This design was run with modified .lib files in place of the original ASAP7 PDK's. Gate delays, capacitances and power were changed (see the excerpt below), so these are not the results of the original ASAP7. The PDK's .lef, .gds and wire RC files are unchanged.

==> src/rtl/pps_local_gen.sv <==
// rtl/pps_local_gen.sv - local 1PPS generator with one-shot signed phase steering
// Defining PPS_ALIGN_EN compiles in GPS coarse-align (synchronizer, ALIGN_WAIT state, Aligned flag).
module pps_local_gen #(
   parameter int CLK_FREQ    = 10_000_000,
   parameter int PULSE_WIDTH = 1_000_000,
   parameter int ADJ_MAX     = 1_000_000,
   parameter int CNT_W       = 24,
   parameter int ALIGN_OFS   = 2
) (
   input  logic             CLK_SYS,
   input  logic             CLK_RST,
   input  logic             _1PPS_GPS,
   input  logic             Align_Req,
   input  logic [CNT_W-1:0] Phase_Adj,
   input  logic             Adj_Valid,
   output logic             Adj_Ready,
   output logic             _1PPS_Local,
   output logic             PPS_Tick,
   output logic             Aligned
);

   localparam logic        [CNT_W-1:0] FREQ_C = CNT_W'(CLK_FREQ);
   localparam logic        [CNT_W-1:0] PW_C   = CNT_W'(PULSE_WIDTH);
   localparam logic        [CNT_W-1:0] OFS_C  = CNT_W'(ALIGN_OFS);
   localparam logic signed [CNT_W-1:0] ADJ_HI = CNT_W'(ADJ_MAX);
   localparam logic signed [CNT_W-1:0] ADJ_LO = -ADJ_HI;

   typedef enum logic {ST_RUN = 1'b0, ST_ALIGN_WAIT = 1'b1} state_t;

   state_t                  state_q, state_d;
   logic [CNT_W-1:0]        cnt_q, cnt_d;
   logic [CNT_W-1:0]        period_q, period_d;
   logic [CNT_W-1:0]        adj_pend_q, adj_pend_d;
   logic                    pend_q, pend_d;
   logic                    ready_q, ready_d;
   logic                    pps_q, pps_d;
   logic                    tick_q, tick_d;
   logic                    started_q, started_d;
   logic signed [CNT_W-1:0] adj_in, adj_clamped;
   logic                    wrap, accept;
   logic                    align_enter, align_load;

   assign wrap   = (cnt_q == period_q - 1'b1);
   assign accept = Adj_Valid & ready_q;

   always_comb begin
      adj_in      = $signed(Phase_Adj);
      adj_clamped = adj_in;
      if (adj_in > ADJ_HI) begin
         adj_clamped = ADJ_HI;
      end else if (adj_in < ADJ_LO) begin
         adj_clamped = ADJ_LO;
      end
   end

`ifdef PPS_ALIGN_EN
   // e0/e1 are the synchronized GPS level and its one-cycle-delayed copy.
   logic gps_meta_q, gps_meta_d;
   logic e0_q, e0_d;
   logic e1_q, e1_d;
   logic aligned_q, aligned_d;
   logic gps_edge;

   assign gps_edge = e0_q & ~e1_q;

   always_comb begin
      state_d     = state_q;
      align_enter = 1'b0;
      align_load  = 1'b0;
      case (state_q)
         ST_RUN: begin
            if (Align_Req) begin
               state_d     = ST_ALIGN_WAIT;
               align_enter = 1'b1;
            end
         end
         ST_ALIGN_WAIT: begin
            if (gps_edge) begin
               state_d    = ST_RUN;
               align_load = 1'b1;
            end
         end
         default: state_d = ST_RUN;
      endcase
   end

   always_comb begin
      gps_meta_d = _1PPS_GPS;
      e0_d       = gps_meta_q;
      e1_d       = e0_q;
      aligned_d  = aligned_q;
      if (align_enter) begin
         aligned_d = 1'b0;
      end else if (align_load) begin
         aligned_d = 1'b1;
      end
   end

   always_ff @(posedge CLK_SYS) begin
      if (CLK_RST) begin
         gps_meta_q <= 1'b0;
         e0_q       <= 1'b0;
         e1_q       <= 1'b0;
         aligned_q  <= 1'b0;
      end else begin
         gps_meta_q <= gps_meta_d;
         e0_q       <= e0_d;
         e1_q       <= e1_d;
         aligned_q  <= aligned_d;
      end
   end

   assign Aligned = aligned_q;
`else
   logic unused_inputs;

   assign unused_inputs = _1PPS_GPS ^ Align_Req;

   always_comb begin
      state_d     = state_q;
      align_enter = 1'b0;
      align_load  = 1'b0;
   end

   assign Aligned = 1'b1;
`endif

   // The first cycle after reset only arms the counter, so the first pulse lands one edge later.
   always_comb begin
      started_d = 1'b1;
      cnt_d     = cnt_q;
      period_d  = period_q;
      if (started_q) begin
         if (align_load) begin
            cnt_d    = OFS_C;
            period_d = FREQ_C;
         end else if (wrap) begin
            cnt_d    = '0;
            period_d = pend_q ? (FREQ_C + adj_pend_q) : FREQ_C;
         end else begin
            cnt_d    = cnt_q + 1'b1;
         end
      end
   end

   // A wrap consumes the pending value; a transfer on the same wrap cycle queues for the next one.
   always_comb begin
      pend_d     = pend_q;
      adj_pend_d = adj_pend_q;
      if (wrap && pend_q) begin
         pend_d = 1'b0;
      end
      if (accept) begin
         pend_d     = 1'b1;
         adj_pend_d = $unsigned(adj_clamped);
      end
      if (align_enter) begin
         pend_d = 1'b0;
      end
      ready_d = (state_d == ST_RUN) & ~pend_d;
      pps_d   = started_q & (cnt_q < PW_C);
      tick_d  = started_q & (cnt_q == '0);
   end

   always_ff @(posedge CLK_SYS) begin
      if (CLK_RST) begin
         state_q    <= ST_RUN;
         cnt_q      <= '0;
         period_q   <= FREQ_C;
         adj_pend_q <= '0;
         pend_q     <= 1'b0;
         ready_q    <= 1'b1;
         pps_q      <= 1'b0;
         tick_q     <= 1'b0;
         started_q  <= 1'b0;
      end else begin
         state_q    <= state_d;
         cnt_q      <= cnt_d;
         period_q   <= period_d;
         adj_pend_q <= adj_pend_d;
         pend_q     <= pend_d;
         ready_q    <= ready_d;
         pps_q      <= pps_d;
         tick_q     <= tick_d;
         started_q  <= started_d;
      end
   end

   assign Adj_Ready   = ready_q;
   assign _1PPS_Local = pps_q;
   assign PPS_Tick    = tick_q;

endmodule

==> config.mk <==
export PLATFORM = asap7
export DESIGN_NAME = pps_local_gen
export DESIGN_NICKNAME = d
export VERILOG_FILES = /design/src/rtl/pps_local_gen.sv
export SDC_FILE = /design/constraint.sdc
export NUM_CORES = 1
export LEC_CHECK = 0
export ABC_AREA = 1
export CORE_MARGIN = 2.5
export CORE_UTILIZATION = 46
export CORNER = TC
export DETAILED_ROUTE_END_ITERATION = 16
export DONT_BUFFER_PORTS = 1
export PLACE_DENSITY = 0.66
export SYNTH_ARGS = -nofsm -noshare
export SYNTH_HDL_FRONTEND = slang
export SYNTH_SLANG_ARGS = --single-unit
export TC_NLDM_LIB_FILES = /design/modified/asap7sc7p5t_AO_RVT_TT_nldm_211120.lib /design/modified/asap7sc7p5t_INVBUF_RVT_TT_nldm_220122.lib /design/modified/asap7sc7p5t_OA_RVT_TT_nldm_211120.lib /design/modified/asap7sc7p5t_SIMPLE_RVT_TT_nldm_211120.lib /design/modified/asap7sc7p5t_SEQ_RVT_TT_nldm_220123.lib
==> constraint.sdc <==
# times in ps, capacitances in fF
create_clock -name CLK_SYS -period 490 [get_ports CLK_SYS]
set_clock_uncertainty 15 [all_clocks]
set_input_delay 98 -clock CLK_SYS [delete_from_list [all_inputs] [get_ports CLK_SYS]]
set_output_delay 98 -clock CLK_SYS [all_outputs]
set_load 2 [all_outputs]
==> asap7_excerpts/config.mk <==
# Excerpt of asap7/config.mk
# The design's config.mk overrides what is set with ?=.
export DONT_USE_CELLS          = *x1p*_ASAP7* *xp*_ASAP7*
export DONT_USE_CELLS          += SDF* ICG*
export IO_PLACER_H             ?= M4
export IO_PLACER_V             ?= M5
export MIN_ROUTING_LAYER       ?= M2
export MIN_CLK_ROUTING_LAYER   ?= M4
export MAX_ROUTING_LAYER       ?= M7
==> asap7_excerpts/tech.lef <==
# Excerpt of asap7/lef/asap7_tech_1x_201209.lef
LAYER M2
  TYPE ROUTING ;
  DIRECTION HORIZONTAL ;
  WIDTH 0.018 ;
  PITCH 0.045 0.036 ;
END M2
LAYER M3
  TYPE ROUTING ;
  DIRECTION VERTICAL ;
  PITCH 0.036 ;
  WIDTH 0.018 ;
END M3
LAYER M4
  TYPE ROUTING ;
  DIRECTION HORIZONTAL ;
  PITCH 0.048 ;
  WIDTH 0.024 ;
END M4
LAYER M5
  TYPE ROUTING ;
  DIRECTION VERTICAL ;
  PITCH 0.048 ;
  WIDTH 0.024 ;
END M5
LAYER M6
  TYPE ROUTING ;
  DIRECTION HORIZONTAL ;
  PITCH 0.064 ;
  WIDTH 0.032 ;
END M6
LAYER M7
  TYPE ROUTING ;
  DIRECTION VERTICAL ;
  PITCH 0.064 ;
  WIDTH 0.032 ;
  TYPE ROUTING ;
  DIRECTION VERTICAL ;
END M7
# Excerpt of asap7/lef/asap7sc7p5t_28_R_1x_220121a.lef
SITE asap7sc7p5t
  CLASS CORE ;
  SIZE 0.054 BY 0.270 ;
END asap7sc7p5t
==> asap7_excerpts/setRC.tcl <==
# Excerpt of asap7/setRC.tcl
# Resistance in kohm and capacitance in fF, per um of wire. Final timing uses extracted values instead.
set_layer_rc -layer M2 -resistance 4.62311E-02 -capacitance 1.84542E-01
set_layer_rc -layer M3 -resistance 3.63251E-02 -capacitance 1.53955E-01
set_layer_rc -layer M4 -resistance 2.03083E-02 -capacitance 1.89434E-01
set_layer_rc -layer M5 -resistance 1.93005E-02 -capacitance 1.71593E-01
set_layer_rc -layer M6 -resistance 1.18619E-02 -capacitance 1.76146E-01
set_layer_rc -layer M7 -resistance 1.25311E-02 -capacitance 1.47030E-01
set_wire_rc -signal -resistance 3.23151E-02 -capacitance 1.73323E-01
set_wire_rc -clock -resistance 5.13971E-02 -capacitance 1.44549E-01
==> asap7_excerpts/modified/cells.lib <==
/* Modified .lib (not the original ASAP7 values) */
/* An excerpt, not the whole library; the values are the modified ones that the flow read. It holds,
   for a selection of cell families, the type with the most total area after synthesis of the first
   run. It also covers part of the worst setup path after synthesis of the first run. Delay tables
   are given for some arcs of that path, cut to the rows and columns near its slews and loads.
   Further tables are examples, with their first few index points only. Units and nominal
   conditions, the same in each file, are given once. Other cells, attributes and tables are
   omitted. */
/* /design/modified/asap7sc7p5t_AO_RVT_TT_nldm_211120.lib (modified) */
library (asap7sc7p5t_AO_RVT_TT_nldm_211120) {
  delay_model : table_lookup;
  capacitive_load_unit (1,ff);
  leakage_power_unit : "1pW";
  time_unit : "1ps";
  voltage_unit : "1V";
  nom_voltage : 0.7;
  lu_table_template (delay_template_7x7_x1) {
    variable_1 : input_net_transition;
    variable_2 : total_output_net_capacitance;
  }
  cell (AO21x1_ASAP7_75t_R) {
    area : 0.08748;
    pin (Y) {
      direction : output;
      function : "(A1 * A2) + (B)";
      timing () {
        related_pin : "A1";
        timing_sense : positive_unate;
        timing_type : combinational;
        cell_fall (delay_template_7x7_x1) {
          index_1 ("5, 10, 20, 40, 80, 160");
          index_2 ("0.72, 1.44, 2.88, 5.76");
          values ( \
            "26.9932, 31.155, 38.3597, 51.6086", \
            "29.0008, 33.168, 40.3862, 53.6382", \
            "33.4654, 37.6164, 44.8389, 58.1142", \
            "40.9899, 45.2822, 52.6028, 65.9266", \
            "51.2728, 55.7469, 63.1889, 76.6671", \
            "65.6926, 70.4547, 78.1654, 91.7288" \
          );
        }
      }
    }
    pin (A1) {
      direction : input;
      capacitance : 0.567145;
    }
    pin (A2) {
      direction : input;
      capacitance : 0.58142;
    }
    pin (B) {
      direction : input;
      capacitance : 0.582152;
    }
  }
  cell (AOI21x1_ASAP7_75t_R) {
    area : 0.11664;
    leakage_power () {
      value : 225.987;
    }
    pin (Y) {
      direction : output;
      function : "(!A1 * !B) + (!A2 * !B)";
    }
    pin (A1) {
      direction : input;
      capacitance : 1.13477;
    }
    pin (A2) {
      direction : input;
      capacitance : 0.982555;
    }
    pin (B) {
      direction : input;
      capacitance : 1.15706;
    }
  }
}
/* /design/modified/asap7sc7p5t_INVBUF_RVT_TT_nldm_220122.lib (modified) */
library (asap7sc7p5t_INVBUF_RVT_TT_nldm_211120) {
  lu_table_template (delay_template_7x7_x1) {
    variable_1 : input_net_transition;
    variable_2 : total_output_net_capacitance;
  }
  cell (BUFx2_ASAP7_75t_R) {
    area : 0.0729;
    leakage_power () {
      value : 188.268;
    }
    pin (Y) {
      direction : output;
      function : "A";
      timing () {
        related_pin : "A";
        timing_sense : positive_unate;
        timing_type : combinational;
        cell_rise (delay_template_7x7_x1) {
          index_1 ("5, 10");
          index_2 ("1.44, 2.88, 5.76");
          values ( \
            "25.5373, 30.5371, 39.5468", \
            "28.2179, 33.1127, 42.2875" \
          );
        }
      }
    }
    pin (A) {
      direction : input;
      capacitance : 0.480851;
    }
  }
  cell (INVx1_ASAP7_75t_R) {
    area : 0.04374;
    leakage_power () {
      value : 87.4815;
    }
    pin (Y) {
      direction : output;
      function : "!A";
      timing () {
        related_pin : "A";
        timing_sense : negative_unate;
        timing_type : combinational;
        cell_rise (delay_template_7x7_x1) {
          index_1 ("5, 10, 20, 40");
          index_2 ("0.72, 1.44, 2.88");
          values ( \
            "6.63086, 9.4476, 14.9525", \
            "8.35139, 11.1513, 16.6204", \
            "11.1295, 14.6579, 20.318", \
            "15.0623, 19.8707, 27.1067" \
          );
        }
      }
    }
    pin (A) {
      direction : input;
      capacitance : 0.619928;
    }
  }
}
/* /design/modified/asap7sc7p5t_OA_RVT_TT_nldm_211120.lib (modified) */
library (asap7sc7p5t_OA_RVT_TT_nldm_211120) {
  lu_table_template (delay_template_7x7_x1) {
    variable_1 : input_net_transition;
    variable_2 : total_output_net_capacitance;
  }
  cell (OAI21x1_ASAP7_75t_R) {
    area : 0.11664;
    leakage_power () {
      value : 395.04;
    }
    pin (Y) {
      direction : output;
      function : "(!A1 * !A2) + (!B)";
      timing () {
        related_pin : "A1";
        timing_sense : negative_unate;
        timing_type : combinational;
        cell_rise (delay_template_7x7_x1) {
          index_1 ("5, 10");
          index_2 ("0.72, 1.44");
          values ( \
            "11.6747, 14.895", \
            "13.3889, 16.6415" \
          );
        }
      }
    }
    pin (A1) {
      direction : input;
      capacitance : 1.24589;
    }
    pin (A2) {
      direction : input;
      capacitance : 1.0668;
    }
    pin (B) {
      direction : input;
      capacitance : 1.40077;
    }
  }
}
/* /design/modified/asap7sc7p5t_SIMPLE_RVT_TT_nldm_211120.lib (modified) */
library (asap7sc7p5t_SIMPLE_RVT_TT_nldm_211120) {
  lu_table_template (delay_template_7x7_x1) {
    variable_1 : input_net_transition;
    variable_2 : total_output_net_capacitance;
  }
  power_lut_template (power_template_7x7_x1) {
    variable_1 : input_transition_time;
    variable_2 : total_output_net_capacitance;
  }
  cell (AND2x2_ASAP7_75t_R) {
    area : 0.08748;
    leakage_power () {
      value : 375.963;
    }
    pin (Y) {
      direction : output;
      function : "(A * B)";
      timing () {
        related_pin : "A";
        timing_sense : positive_unate;
        timing_type : combinational;
        cell_fall (delay_template_7x7_x1) {
          index_1 ("5, 10");
          index_2 ("1.44, 2.88, 5.76");
          values ( \
            "20.7916, 24.0489, 29.5796", \
            "22.594, 25.9518, 31.403" \
          );
        }
      }
      internal_power () {
        related_pin : "B";
        rise_power (power_template_7x7_x1) {
          index_1 ("5, 10");
          index_2 ("1.44, 2.88, 5.76");
          values ( \
            "0.169844, 0.177533, 0.185407", \
            "0.166564, 0.174168, 0.182222" \
          );
        }
      }
    }
    pin (A) {
      direction : input;
      capacitance : 0.488159;
    }
    pin (B) {
      direction : input;
      capacitance : 0.531585;
    }
  }
  cell (NAND2x1_ASAP7_75t_R) {
    area : 0.08748;
    leakage_power () {
      value : 156.925;
    }
    pin (Y) {
      direction : output;
      function : "(!A) + (!B)";
      timing () {
        related_pin : "B";
        timing_sense : negative_unate;
        timing_type : combinational;
        cell_rise (delay_template_7x7_x1) {
          index_1 ("40, 80");
          index_2 ("5.76, 11.52");
          values ( \
            "57.7064, 89.1505", \
            "77.1178, 109.557" \
          );
        }
      }
    }
    pin (A) {
      direction : input;
      capacitance : 1.0595;
    }
    pin (B) {
      direction : input;
      capacitance : 1.05965;
    }
  }
  cell (NOR2x1_ASAP7_75t_R) {
    area : 0.08748;
    leakage_power () {
      value : 130.48;
    }
    pin (Y) {
      direction : output;
      function : "(!A * !B)";
      timing () {
        related_pin : "B";
        timing_sense : negative_unate;
        timing_type : combinational;
        cell_fall (delay_template_7x7_x1) {
          index_1 ("80, 160");
          index_2 ("2.88, 5.76, 11.52");
          values ( \
            "53.7097, 74.515, 106.667", \
            "72.3563, 101.118, 143.971" \
          );
        }
      }
    }
    pin (A) {
      direction : input;
      capacitance : 1.27173;
    }
    pin (B) {
      direction : input;
      capacitance : 1.29182;
    }
  }
  cell (OR3x1_ASAP7_75t_R) {
    area : 0.08748;
    leakage_power () {
      value : 240.051;
    }
    pin (Y) {
      direction : output;
      function : "(A) + (B) + (C)";
      timing () {
        related_pin : "A";
        timing_sense : positive_unate;
        timing_type : combinational;
        cell_rise (delay_template_7x7_x1) {
          index_1 ("5, 10");
          index_2 ("0.72, 1.44");
          values ( \
            "13.3047, 16.365", \
            "14.9804, 18.0349" \
          );
        }
      }
    }
    pin (A) {
      direction : input;
      capacitance : 0.544188;
    }
    pin (B) {
      direction : input;
      capacitance : 0.508817;
    }
    pin (C) {
      direction : input;
      capacitance : 0.50908;
    }
  }
  cell (TIEHIx1_ASAP7_75t_R) {
    area : 0.04374;
    leakage_power () {
      value : 1.86765;
    }
    pin (H) {
      direction : output;
      function : "1";
    }
  }
  cell (XOR2x2_ASAP7_75t_R) {
    area : 0.16038;
    leakage_power () {
      value : 504.912;
    }
    pin (Y) {
      direction : output;
      function : "(A * !B) + (!A * B)";
      timing () {
        related_pin : "A";
        timing_sense : positive_unate;
        timing_type : combinational;
        when : "!B";
        cell_rise (delay_template_7x7_x1) {
          index_1 ("5, 10");
          index_2 ("1.44, 2.88");
          values ( \
            "23.9652, 28.0296", \
            "25.2202, 29.2818" \
          );
        }
      }
      internal_power () {
        related_pin : "B";
        when : "!A";
        rise_power (power_template_7x7_x1) {
          index_1 ("5, 10, 20");
          index_2 ("1.44, 2.88");
          values ( \
            "0.207962, 0.214466", \
            "0.205019, 0.211882", \
            "0.202091, 0.208202" \
          );
        }
      }
    }
    pin (A) {
      direction : input;
      capacitance : 0.948462;
    }
    pin (B) {
      direction : input;
      capacitance : 1.00119;
    }
  }
}
/* /design/modified/asap7sc7p5t_SEQ_RVT_TT_nldm_220123.lib (modified) */
library (asap7sc7p5t_SEQ_RVT_TT_nldm_220123) {
  lu_table_template (delay_template_7x7) {
    variable_1 : input_net_transition;
    variable_2 : total_output_net_capacitance;
  }
  power_lut_template (passive_power_template_7x1) {
    variable_1 : input_transition_time;
  }
  cell (DFFHQNx1_ASAP7_75t_R) {
    area : 0.2916;
    leakage_power () {
      value : 399.742;
    }
    pin (QN) {
      direction : output;
      function : "IQN";
      timing () {
        related_pin : "CLK";
        timing_sense : non_unate;
        timing_type : rising_edge;
        cell_rise (delay_template_7x7) {
          index_1 ("5, 10, 20");
          index_2 ("0.72, 1.44, 2.88");
          values ( \
            "39.3839, 43.4771, 50.1437", \
            "40.8335, 44.9313, 51.5994", \
            "43.5705, 47.6695, 54.3367" \
          );
        }
      }
    }
    pin (CLK) {
      direction : input;
      capacitance : 0.512715;
      internal_power () {
        when : "(!D * !QN)";
        fall_power (passive_power_template_7x1) {
          index_1 ("5, 10");
          values ( \
            "0.539407, 0.536181" \
          );
        }
      }
    }
    pin (D) {
      direction : input;
      capacitance : 0.603528;
    }
    ff (IQN,IQNN) {
      clocked_on : "CLK";
      next_state : "!D";
    }
  }
}
(results with the modified .lib)
Word level (Yosys, flattened, before mapping)
Index checks and enable logic that the tools add are counted.

operators by class
  equality and inequality tests = 1
  magnitude comparators = 3
  reduce and logical (&&, ||, !) cells = 3
  $add $sub $neg = 3
  muxes and demuxes = 7
  bitwise operators = 4

operators with widths
  cell                                                              number
  2-to-1 mux 24 bit                                                 4
  adder 24 x 1 -> 24 bit (second input constant)                    1
  adder 24 bit (first input constant)                               1
  == test 24 bit                                                    1
  greater-than comparator 24 x 21 -> 1 bit (second input constant)  1
  zero test 24 bit                                                  1
  less-than comparator 24 x 20 -> 1 bit (second input constant)     1
  less-than comparator 24 x 21 -> 1 bit (second input constant)     1
  subtractor 24 x 1 -> 24 bit (second input constant)               1
  bitwise AND 1 bit                                                 3
  2-to-1 mux 1 bit                                                  3
  AND reduction 2 bit                                               1
  logical AND 1 bit                                                 1
  NOT 1 bit                                                         1

word-level totals
  logic and storage cells = 29
  output and inout port bits = 4
  register bits after elaboration = 77
  input port bits = 29

Depth between registers and ports, before layout
Gate-level depths: netlist of the first run.

  depth after elaboration = 6
  mapped depth = 17
  depth with buffers taken out = 13

Worst setup path after synthesis of the first run
OpenSTA, ideal clock, no wires.

  path type = input to register
  start = in Phase_Adj[7]
  end = reg adj_pend_q[6]
  path slack = -7.2 ps
  buffers on the path = 0
  setup time = 16.8 ps
  data required time = 458.2 ps
  cell stages on the path = 9
  arrival time = 465.4 ps
  cells stage by stage = AND2x2 AO21x1 AO21x1 AO21x1 AO21x1 NAND2x1 NOR2x1 AO21x1 INVx1

between the ends
  cells in the longest elaborated chain, start to end = 3
  elaborated cells between the ends (all ways) = 4
  classes of those cells = 2 x order compare; 2 x mux

RTL lines
  item                                   line  RTL
  from (decl)                            14    input logic [CNT_W-1:0] Phase_Adj,
  less-than comparator 24 x 21 -> 1 bit  51    end else if (adj_in < ADJ_LO) begin
  2-to-1 mux 24 bit                      51
  2-to-1 mux 24 bit (*)                  49    if (adj_in > ADJ_HI) begin
  to (signal assigned)                   180   adj_pend_q <= adj_pend_d;
  to (decl)                              33    logic [CNT_W-1:0] adj_pend_q, adj_pend_d;

Every way passes the cells marked *; elsewhere a longest branch is shown, timed or not.
A chain may end at the register's enable or synchronous reset.

Worst setup path after layout of the first run
  start = reg period_q[5]
  end = reg period_q[20]

between the ends
  cells in the longest elaborated chain, start to end = 3

RTL lines
  item                                  line  RTL
  from (decl)                           32    logic [CNT_W-1:0] period_q, period_d;
  from (signal assigned)                179   period_q <= period_d;
  subtractor 24 x 1 -> 24 bit           43    assign wrap = (cnt_q == period_q - 1'b1);
  == test 24 bit                        43
  AND reduction 2 bit (no source line)  -

Every way passes these cells.

Use of the excerpt's cells after synthesis of the first run
cells by type
  cell type                      number  total area (um^2)
  DFFHQNx1                       74      21.578
  AND2x2                         111     9.710
  XOR2x2                         47      7.538
  OAI21x1                        51      5.949
  INVx1                          110     4.811
  AOI21x1                        28      3.266
  AO21x1                         35      3.062
  NAND2x1                        35      3.062
  NOR2x1                         32      2.799
  OR3x1                          20      1.750
  BUFx2                          20      1.458
  TIEHIx1                        1       0.044
  types not in the excerpt (23)  180     20.018
  total                          744     85.045

Cell delays on the worst setup path before layout of the first run
OpenSTA, ideal clock, no wires.

start of the path
  path type = input to register
  arrival at the input port = 98.0 ps

arcs
  cell type  pins     edges         input transition (ps)  fanout  load capacitance (fF)  arc delay (ps)
  AND2x2     A to Y   fall to fall  0.0                    1       0.56                   17.1
  AO21x1     A1 to Y  fall to fall  7.5                    1       0.56                   27.0
  AO21x1     A1 to Y  fall to fall  12.2                   1       0.56                   29.0
  AO21x1     A1 to Y  fall to fall  12.2                   1       0.56                   29.0
  AO21x1     A1 to Y  fall to fall  12.2                   8       4.78                   50.1
  NAND2x1    B to Y   fall to rise  49.2                   7       9.41                   82.2
  NOR2x1     B to Y   rise to fall  123.3                  7       3.91                   72.8
  AO21x1     A1 to Y  fall to fall  80.8                   1       0.62                   50.8
  INVx1      A to Y   fall to rise  15.4                   1       0.60                   9.3

at the end point
  arrival time = 465.4 ps
  data required time = 458.2 ps
  path slack = -7.2 ps

(results with the modified .lib)
==> metrics.cfg, run 1 <==
[clocking]
clkLatencyLatePin_ps = 103
cts_resized = 0
cts_buffers = 9
cts-root-buf = BUFx4
cts_max_level = 3
path_clk_slew_ps = 42
cts_buffer_depth = 2
cts_num_sinks = 74
cts_tree = built

[synthesis]
yosys.area.top_type = DFFHQNx1
synth_area_leaders = DFFHQNx1 (25%), AND2x2 (11%), XOR2x2 (8.9%)
ys_ff_latch = 74
yosys.area_share.simple_pct = 36.46
postSynth.asyncResetShare_pct = 0
syn-cell-area_um2 = 85.05
synth_cell_types = 35
syn_nets = 773
synthTopCellsByCount = AND2x2 (111), INVx1 (110), AND3x1 (74), DFFHQNx1 (74), OAI21x1 (51)
synth_compound_area_share_pct = 17.90
yosys_warnings = 1
seq_area_frac_synth_pct = 25.37
avgSynthCellArea_um2 = 0.1143
yosysMostFrequentCell = AND2x2
synth_adder_area_share_pct = 0
synth_comb_area_leader = simple AND/OR/NAND/NOR gates
netlist_instances = 744
ys.flop_type = DFFHQNx1
yosysTopAreaCellShare_pct = 25.37
yosys.area_share.xor_xnor_pct = 10.22

[route]
first_iter_violations = 92
top_layer = M5
first_pass_iters = 4
dr_total_vias = 5634
wl_m2_um = 633
finalWirelength_um = 1617
route.m3.wl_um = 805
wl_per_cell_um = 1.911
drc = 0
wl_m4_um = 163
ant_nets = 0
via_per_inst = 6.660

[placed_design]
gp_congestion = 0.5481
post-place-ws_ps = 21.83
io_buffers = 0
hpwlAfterDp_um = 1317

[global_route]
grt_usage_pct = 5.779
overflow = 0
grt_max_degree = 41
grt_pass1_wl_um = 2608
grt_pass1_vias = 5463

[min_path]
min_path_type = primary input to register

[timing]
setup_tns_ps = 0
fin_crit_ps = 462.7
maxSlewHeadroom_pct = 50.15
drv_slew = 0
fmax_ghz = 2.161
setup_slack_ps = 27.31
setup_viol = 0
finalHoldViolCount = 0
fin_crit_sh_pct = 94.43
worstMarginPinSlew_ps = 159.5
rsz0062_at_grt = no

[floorplan]
core_area_um2 = 179.3
start_util_pct = 47.43
num_rows = 49
die_x_um = 18.60
design.die.area_um2 = 345.8
die_y_um = 18.60
io-pin-count = 33

[job]
cap_violations = 0

[setup_path]
path_max_fanout = 8
cp-start-kind = register
critPathArrivalTime_ps = 532
endpoint_kind = register
critPathMaxStageDelay_ps = 63
path_cells = AND2x2, AND3x1, AND3x1, NAND2x1, OAI21x1, INVx1, AND2x2, AND3x4, NAND2x2, BUFx6f, OAI21x1, NAND3x1
cp.required_ps = 559
cp_slowest_cell = DFFHQNx1
critPathKind = register to register

[pwr]
p_clk_share_pct = 39.1
power_mw = 0.3556
p_sw_mw = 0.1052
swShare_pct = 29.58
p_leak_nw = 194.8
combPwrFrac_pct = 11.1
seq_power_share_pct = 49.8
ir_worst_vdd_uv = 1771
power.internal_mw = 0.2502
power_density_nw_per_um2 = 4002

[cells_and_area]
num_antenna_cells = 0
drive_gt1_share_pct = 31.42
nets = 772
areaGrowthSynthToFinish_pct = 4.475

[outcome]
status = finished, final reports clean

[power by group through the flow]
stage          combinational, mW  clock, mW  sequential (mW)
6_report                  0.0394      0.139            0.177
5_1_grt                   0.0417      0.146            0.177
4_1_cts                   0.0387      0.141            0.177
3_5_place_dp              0.0375          0            0.185
3_3_place_gp              0.0370          0            0.185
2_1_floorplan             0.0395          0            0.182
[per-stage QoR]
| stage | util (%) | hold WS, ps | instances | cell area (µm²) |
|---|---|---|---|---|
| floorplan | - | 49.21 | 744 | 85.10 |
| global placement | 47.50 | 51.17 | 817 | 85.18 |
| detailed placement | 47.50 | 51.38 | 817 | 85.18 |
| CTS | 48.96 | 0.2213 | 834 | 87.80 |
| global route | 49.55 | 2.463 | 846 | 88.85 |
| finish | 49.55 | 6.772 | 846 | 88.85 |
[registers in the layout, indices dropped and copies added (netlist names)]
register     flops
Adj_Ready        1
pend_q           1
period_q        24
_1PPS_Local      1
adj_pend_q      21
started_q        1
cnt_q           24
PPS_Tick         1
[placed cells by master (no fill, tap or decap), drive strengths merged]
master	synthesis	layout
AND2	117	117
AND3	78	78
AND4	18	18
AND5	5	5
AO21	35	35
AOI21	28	28
AOI22	1	1
BUF	33	33
CKINVDC	0	2
DFFHQN	74	74
INV	112	114
NAND2	39	39
NAND3	3	3
NOR2	32	32
NOR3	1	1
OA21	6	6
OAI21	51	51
OAI22	15	15
OR2	11	11
OR3	20	20
OR4	10	10
TIEHI	1	1
XNOR2	5	5
XOR2	49	49
[cell families (layout without fill, tap and decap cells)]
family,after synthesis,in the layout
AO/OA/AOI/OAI,136,136
other,1,1
AND/OR/NAND/NOR,334,334
XOR/XNOR,54,54
buffers and inverters,145,149
flip-flops,74,74
[path summary, 6_finish.rpt]
| kind | cells past startpoint | slack [ps] | end | start |
|---|---|---|---|---|
| worst max-delay path | 12 | 27 | period_q[20]$_SDFFE_PP1P_ | period_q[5]$_SDFFE_PP0P_ |
| worst min-delay path | 3 | 7 | adj_pend_q[6]$_SDFFE_PP0P_ | CLK_RST |
| worst max register to register | 12 | 27 | period_q[20]$_SDFFE_PP1P_ | period_q[5]$_SDFFE_PP0P_ |
| worst min register to register | 2 | 50 | adj_pend_q[15]$_SDFFE_PP0P_ | adj_pend_q[15]$_SDFFE_PP0P_ |
[area by class of cell]
type | count | area, µm²
inverters | 112 | 4.957
clock inverters | 4 | 0.8456
well taps | 98 | 2.858
clock buffers | 12 | 1.706
tie cells | 1 | 0.04374
flip-flops and latches | 74 | 21.58
repair buffers | 21 | 1.881
multi-input cells | 524 | 54.98
fillers | 940 | 90.47
[routing by layer]
| layer | vias to the layer above | GRT usage (%) |
|---|---|---|
| M1 | 2409 | - |
| M2 | 3015 | 12.23 |
| M3 | 194 | 12.07 |
| M4 | 16 | 2.886 |
| M5 | 0 | 0.6974 |
| M6 | 0 | 0 |
| M7 | - | 0 |
[critical path, delay by kind of cell, from the launching register on]
family / cells / cell delay [ps]
DFF: 1 / 63
AOI/OAI and AO/OA: 2 / 35
and+or+nand+nor: 8 / 281
buffers and inverters: 2 / 47
[repair_timing]
| action | 4_1_cts | 5_1_grt |
|---|---|---|
| setup buffers | 0 | 4 |
| endpoints found under the setup margin | 0 | 1 |
| hold buffers | 1 | 8 |
| hold endpoints to repair | 16 | 8 |
Power figures use the tool's default switching activity.
==> run 2: changes to the inputs <==
Settings changed: CORE_UTILIZATION 46 to 39, PLACE_DENSITY 0.66 to 0.58.
(results with the modified .lib)
==> run 2 against run 1 <==
Compared with the run above:
- clock power is essentially flat
- total power grew 0.23%
- sequential power is essentially flat
- cell count grew 0.83%
- combinational power is essentially flat
- first-iteration DRC count grew 8.7%
- non-clock buffer count shrank 1
- maximum frequency shrank 1.0%
- global-route usage shrank 0.56 points
- largest power group unchanged
- routed wire length grew 2.8%
- final area shrank 0.26%
- critical path depth shrank 1
==> metrics.cfg, run 2 (same netlist as run 1, synthesis figures left out) <==
[global_route]
grt_usage_pct = 5.214  ; -0.56 points
grt_max_degree = 38  ; -7.3%
grt_pass1_wl_um = 2638  ; +1.2%
grt_pass1_vias = 5334  ; -2.4%
overflow = 0  ; unchanged

[setup_path]
path_cells = AND2x4, AND2x4, AND2x4, AND3x1, AND3x1, NOR2x1, AND2x2, AND3x2, NAND3x1, BUFx6f, AND3x1
cp_slowest_cell = DFFHQNx1
path_max_fanout = 24  ; +16
cp.required_ps = 562  ; +3 ps
cp-start-kind = register
critPathMaxStageDelay_ps = 72  ; +10 ps
worst-path-buf-inv = 1  ; -1
cp_top_family = simple AND/OR/NAND/NOR gates
critPathKind = register to register
endpoint_kind = register
critPathArrivalTime_ps = 539  ; +7 ps

[route]
dr_total_vias = 5716  ; +1.5%
first_iter_violations = 100  ; +8.7%
via_per_inst = 6.701  ; +0.62%
wl_per_cell_um = 1.948  ; +1.9%
ant_nets = 0  ; unchanged
drc = 0  ; unchanged
first_pass_iters = 2  ; -2
finalWirelength_um = 1662  ; +2.8%

[timing]
fin_crit_sh_pct = 95.41  ; +0.98 points
maxSlewHeadroom_pct = 51.83  ; +1.7 points
rsz0062_at_grt = no
worstMarginPinSlew_ps = 154.1  ; -5.383 ps
finalHoldViolCount = 0  ; unchanged
setup_tns_ps = 0  ; unchanged
setup_viol = 0  ; unchanged
setup_slack_ps = 22.51  ; -4.797 ps
fmax_ghz = 2.139  ; -1.0%
fin_crit_ps = 467.5  ; +4.797 ps
drv_slew = 0  ; unchanged

[cells_and_area]
nets = 771  ; -0.13%
fillers = 1068  ; +14%
final_cells = 853  ; +0.83%
reg_top3 = cnt_q: 24 flops, period_q: 24 flops, adj_pend_q: 21 flops
postLayoutCoreUtil_pct = 42.16  ; -7.4 points
layout_common_cells = AND2x2 (111), INVx1 (109), DFFHQNx1 (74), AND3x1 (74), OAI21x1 (51)
areaGrowthSynthToFinish_pct = 4.200
drive_gt1_share_pct = 31.33  ; -0.092 points
num_antenna_cells = 0  ; unchanged
final_common_cell = AND2x2

[pwr]
p_leak_nw = 194.5  ; -0.15%
ir_worst_vdd_uv = 1678  ; -5.3%
power_mw = 0.3564  ; +0.23%
power_density_nw_per_um2 = 4022  ; +0.49%

[clocking]
cts_max_level = 3  ; unchanged
cts_resized = 0  ; unchanged
clkLatencyLatePin_ps = 101  ; -2 ps
cts-root-buf = BUFx4
cts_buffers = 9  ; unchanged
path_clk_slew_ps = 43  ; about the same
cts_tree = built
cts_num_sinks = 74  ; unchanged
cts_buffer_depth = 2  ; unchanged

[placed_design]
dp_cells = 828  ; +1.3%
io_buffers = 0  ; unchanged
gp_congestion = 0.5953  ; +8.6%
post-place-ws_ps = 34.39  ; +12.56 ps
hpwlAfterDp_um = 1372  ; +4.2%

[floorplan]
io-pin-count = 33  ; unchanged
design.die.area_um2 = 390.7  ; +13%
num_rows = 53  ; +8.2%
core_area_um2 = 210.2  ; +17%
die_x_um = 19.77  ; +6.3%
start_util_pct = 40.46  ; -7.0 points
die_y_um = 19.77  ; +6.3%

[outcome]
status = finished, final reports clean

[job]
cap_violations = 0  ; unchanged

[min_path]
min_path_type = primary input to register

run 2: changes by cell type in the layout (fill, tap and decap cells not counted):
cell,change
INVx6,+1
CKINVDCx5p33,-2
BUFx3,-1
INVx8,+1
run 2: per-stage QoR:
| step | hold slack [ps] | instance area, µm² |
|---|---|---|
| after floorplan | 49.21 | 85.10 |
| after global placement | 51.19 | 85.79 |
| after detailed placement | 51.08 | 85.79 |
| after CTS | 0.6888 | 88.03 |
| after global routing | 1.026 | 88.62 |
| final | 8.025 | 88.62 |
run 2: per-layer routing:
metal | share of wire (%) | global-route usage [%] | routed length [µm] | vias to the layer above
M3 | 48 | 10.41 | 790 | 198
M4 | 8.2 | 2.034 | 137 | 14
M5 | 1.2 | 0.8692 | 20 | 0
M1 | - | - | - | 2405
M6 | 0 | 0 | 0 | 0
M7 | 0 | 0 | 0 | -
M2 | 43 | 11.91 | 713 | 3099
run 2: timing repair:
| item | in CTS | in global routing |
|---|---|---|
| hold endpoints to repair | 16 | 7 |
| setup buffers | 0 | 0 |
| hold buffers | 1 | 8 |
run 2: final cells by class:
cell class / count / area, µm² / share of cell area (%)
Tie cell: 1 / 0.04374 / 0.04936
Timing Repair Buffer: 20 / 1.793 / 2.024
Clock buffer: 12 / 1.706 / 1.925
Tap cell: 106 / 3.091 / 3.488
Multi-Input combinational cell: 524 / 54.98 / 62.04
Inverter: 112 / 4.957 / 5.594
Clock inverter: 4 / 0.4666 / 0.5265
Sequential cell: 74 / 21.58 / 24.35
run 2: path summary, 6_finish.rpt:
| check | to | slack [ps] | from | depth (start not counted) |
|---|---|---|---|---|
| hold / removal | adj_pend_q[22]$_SDFFE_PP0P_ | 8 | CLK_RST | 3 |
| hold reg to reg | adj_pend_q[15]$_SDFFE_PP0P_ | 50 | adj_pend_q[15]$_SDFFE_PP0P_ | 2 |
| setup reg to reg | cnt_q[3]$_SDFFE_PP0P_ | 23 | period_q[1]$_SDFFE_PP0P_ | 11 |
| setup / recovery | cnt_q[3]$_SDFFE_PP0P_ | 23 | period_q[1]$_SDFFE_PP0P_ | 11 |
run 2: power breakdown:
part / total [mW] / internal (mW) / switching [mW]
clock network: 0.140 / 0.0624 / 0.0773
logic: 0.0396 / 0.0171 / 0.0223
registers: 0.177 / 0.171 / 0.00594
total: 0.356 / 0.251 / 0.106
run 2: worst register-to-register path: cells and delay by family (launching register included):
kind	cells	stage delay [ps]
buffers and inverters	1	54
DFF	1	72
and+or+nand+nor	10	312
==> run 3: changes to the inputs <==
Settings changed: CTS_BUF_LIST set to BUFx4_ASAP7_75t_R.
(results with the modified .lib)
==> run 3 against run 2 <==
Compared with the run above:
- largest power group unchanged
- highest routed layer unchanged
- critical path type unchanged
- final area fell by 0.66%
- sequential power barely moved
- clock-buffer cell count fell by 3
- combinational power barely moved
- register-to-register slack barely moved
- routed wire length barely moved
- global-route usage barely moved
==> metrics.cfg, run 3 (same netlist as run 1, synthesis figures left out) <==
[clocking]
cts_num_sinks = 74  ; unchanged
clkLatencyLatePin_ps = 101  ; about the same
cts_buffer_depth = 2  ; unchanged
cts_buffers = 9  ; unchanged
path_clk_slew_ps = 43  ; about the same
cts_tree = built
cts_resized = 0  ; unchanged
cts-root-buf = BUFx4
cts_max_level = 3  ; unchanged

[global_route]
grt_usage_pct = 5.219  ; about the same
grt_pass1_wl_um = 2643  ; +0.19%
grt_max_degree = 38  ; unchanged
grt_pass1_vias = 5336  ; +0.037%
overflow = 0  ; unchanged

[pwr]
p_leak_nw = 193.1  ; -0.69%
seq_power_share_pct = 53.8  ; +4.1 points
ir_worst_vdd_uv = 1357  ; -19%
swShare_pct = 31.81  ; +2.2 points
power_mw = 0.3289  ; -7.7%
p_clk_share_pct = 34.1  ; -5.1 points
p_sw_mw = 0.1046  ; -0.87%
combPwrFrac_pct = 12.0  ; +0.9 points
power.internal_mw = 0.2241  ; -11%
power_density_nw_per_um2 = 3737  ; -7.1%

[timing]
fmax_ghz = 2.138  ; about the same
maxSlewHeadroom_pct = 52.27  ; +0.44 points
fin_crit_ps = 467.8  ; +0.3458 ps
holdWs_ps = 7.840  ; -0.1844 ps
setup_viol = 0  ; unchanged
fin_crit_sh_pct = 95.48  ; about the same
worstMarginPinSlew_ps = 152.7  ; -1.412 ps
rsz0062_at_grt = no
finalHoldViolCount = 0  ; unchanged
setup_tns_ps = 0  ; unchanged
drv_slew = 0  ; unchanged

[cells_and_area]
num_antenna_cells = 0  ; unchanged
reg_top3 = cnt_q: 24 flops, period_q: 24 flops, adj_pend_q: 21 flops
layout_common_cells = AND2x2 (111), INVx1 (109), DFFHQNx1 (74), AND3x1 (74), OAI21x1 (51)
drive_gt1_share_pct = 31.33  ; unchanged
nets = 771  ; unchanged
fillers = 1078  ; +0.94%
final_cells = 853  ; unchanged
final_common_cell = AND2x2
areaGrowthSynthToFinish_pct = 3.515

[setup_path]
cp.required_ps = 562  ; about the same
cp-start-kind = register
endpoint_kind = register
cp_top_family = simple AND/OR/NAND/NOR gates
critPathKind = register to register
path_max_fanout = 24  ; unchanged
worst-path-buf-inv = 1  ; unchanged
critPathArrivalTime_ps = 540  ; about the same
path_cells = AND2x4, AND2x4, AND2x4, AND3x1, AND3x1, NOR2x1, AND2x2, AND3x2, NAND3x1, BUFx6f, AND3x1
critPathMaxStageDelay_ps = 72  ; about the same
cp_slowest_cell = DFFHQNx1

[route]
wl_per_cell_um = 1.947  ; about the same
dr_total_vias = 5648  ; -1.2%
drc = 0  ; unchanged
first_iter_violations = 104  ; +4.0%
finalWirelength_um = 1661  ; about the same
ant_nets = 0  ; unchanged
via_per_inst = 6.621  ; -1.2%
first_pass_iters = 4  ; +2

[floorplan]
die_x_um = 19.77  ; unchanged
design.die.area_um2 = 390.7  ; unchanged
num_rows = 53  ; unchanged
io-pin-count = 33  ; unchanged
core_area_um2 = 210.2  ; unchanged
start_util_pct = 40.46  ; unchanged
die_y_um = 19.77  ; unchanged

[placed_design]
io_buffers = 0  ; unchanged
hpwlAfterDp_um = 1372  ; unchanged
dp_cells = 828  ; unchanged
gp_congestion = 0.5953  ; unchanged

[outcome]
status = finished, final reports clean

[job]
cap_violations = 0  ; unchanged

[min_path]
min_path_type = primary input to register

run 3: changes by cell type in the layout (fill, tap and decap cells not counted):
| cell | change |
|---|---|
| BUFx16f | -2 |
| BUFx6f | -1 |
| INVx2 | +1 |
| INVx3 | +2 |
run 3: power by group through the flow:
| stage | combinational [mW] | clock [mW] | sequential, mW |
|---|---|---|---|
| finish | 0.0396 | 0.112 | 0.177 |
| detailed placement | 0.0376 | 0 | 0.185 |
| global route | 0.0418 | 0.120 | 0.178 |
| global placement | 0.0372 | 0 | 0.185 |
| CTS | 0.0389 | 0.114 | 0.177 |
| floorplan | 0.0395 | 0 | 0.182 |
run 3: final timing paths:
path / startpoint / cells after the start / end / slack [ps]
worst max-delay path: period_q[1]$_SDFFE_PP0P_ / 11 / cnt_q[3]$_SDFFE_PP0P_ / 22
worst min-delay path: CLK_RST / 3 / adj_pend_q[22]$_SDFFE_PP0P_ / 8
worst max register to register: period_q[1]$_SDFFE_PP0P_ / 11 / cnt_q[3]$_SDFFE_PP0P_ / 22
worst min register to register: adj_pend_q[15]$_SDFFE_PP0P_ / 2 / adj_pend_q[15]$_SDFFE_PP0P_ / 50
run 3: worst reg2reg max path: stages (launching register included):
cell and delay [ps]:
DFFHQNx1 72, AND2x4 33, AND2x4 28, AND2x4 33
AND3x1 44, AND3x1 35, NOR2x1 16, AND2x2 24
AND3x2 30, NAND3x1 31, BUFx6f 55, AND3x1 38
run 3: area by class of cell:
class	instances	area [µm²]	share of cell area, %
Clock buffer	9	0.9185	1.043
Clock inverter	7	0.6707	0.7618
Inverter	112	4.957	5.631
Multi-Input combinational cell	524	54.98	62.45
Sequential cell	74	21.58	24.51
Tap cell	106	3.091	3.511
Tie cell	1	0.04374	0.04969
Timing Repair Buffer	20	1.793	2.037
run 3: repair_timing:
item,4_1_cts,5_1_grt
setup buffers,0,0
endpoints found under the hold margin,16,7
hold buffers,1,8
run 3: metrics by stage:
step | cell area (µm²) | utilization, % | setup slack, ps
3_3_place_gp | 85.79 | 40.82 | 35.43
5_1_grt | 88.03 | 41.88 | 5.558
6_report | 88.03 | 41.88 | 22.17
2_1_floorplan | 85.10 | - | 27.23
4_1_cts | 87.45 | 41.61 | 27.23
3_5_place_dp | 85.79 | 40.82 | 34.39
run 3: layer usage:
layer,track usage [%],wire [µm],vias up
M1,-,-,2405
M5,0.8692,19,0
M6,0,0,0
M2,11.92,711,3034
M3,10.43,793,195
M7,0,0,-
M4,2.034,136,14
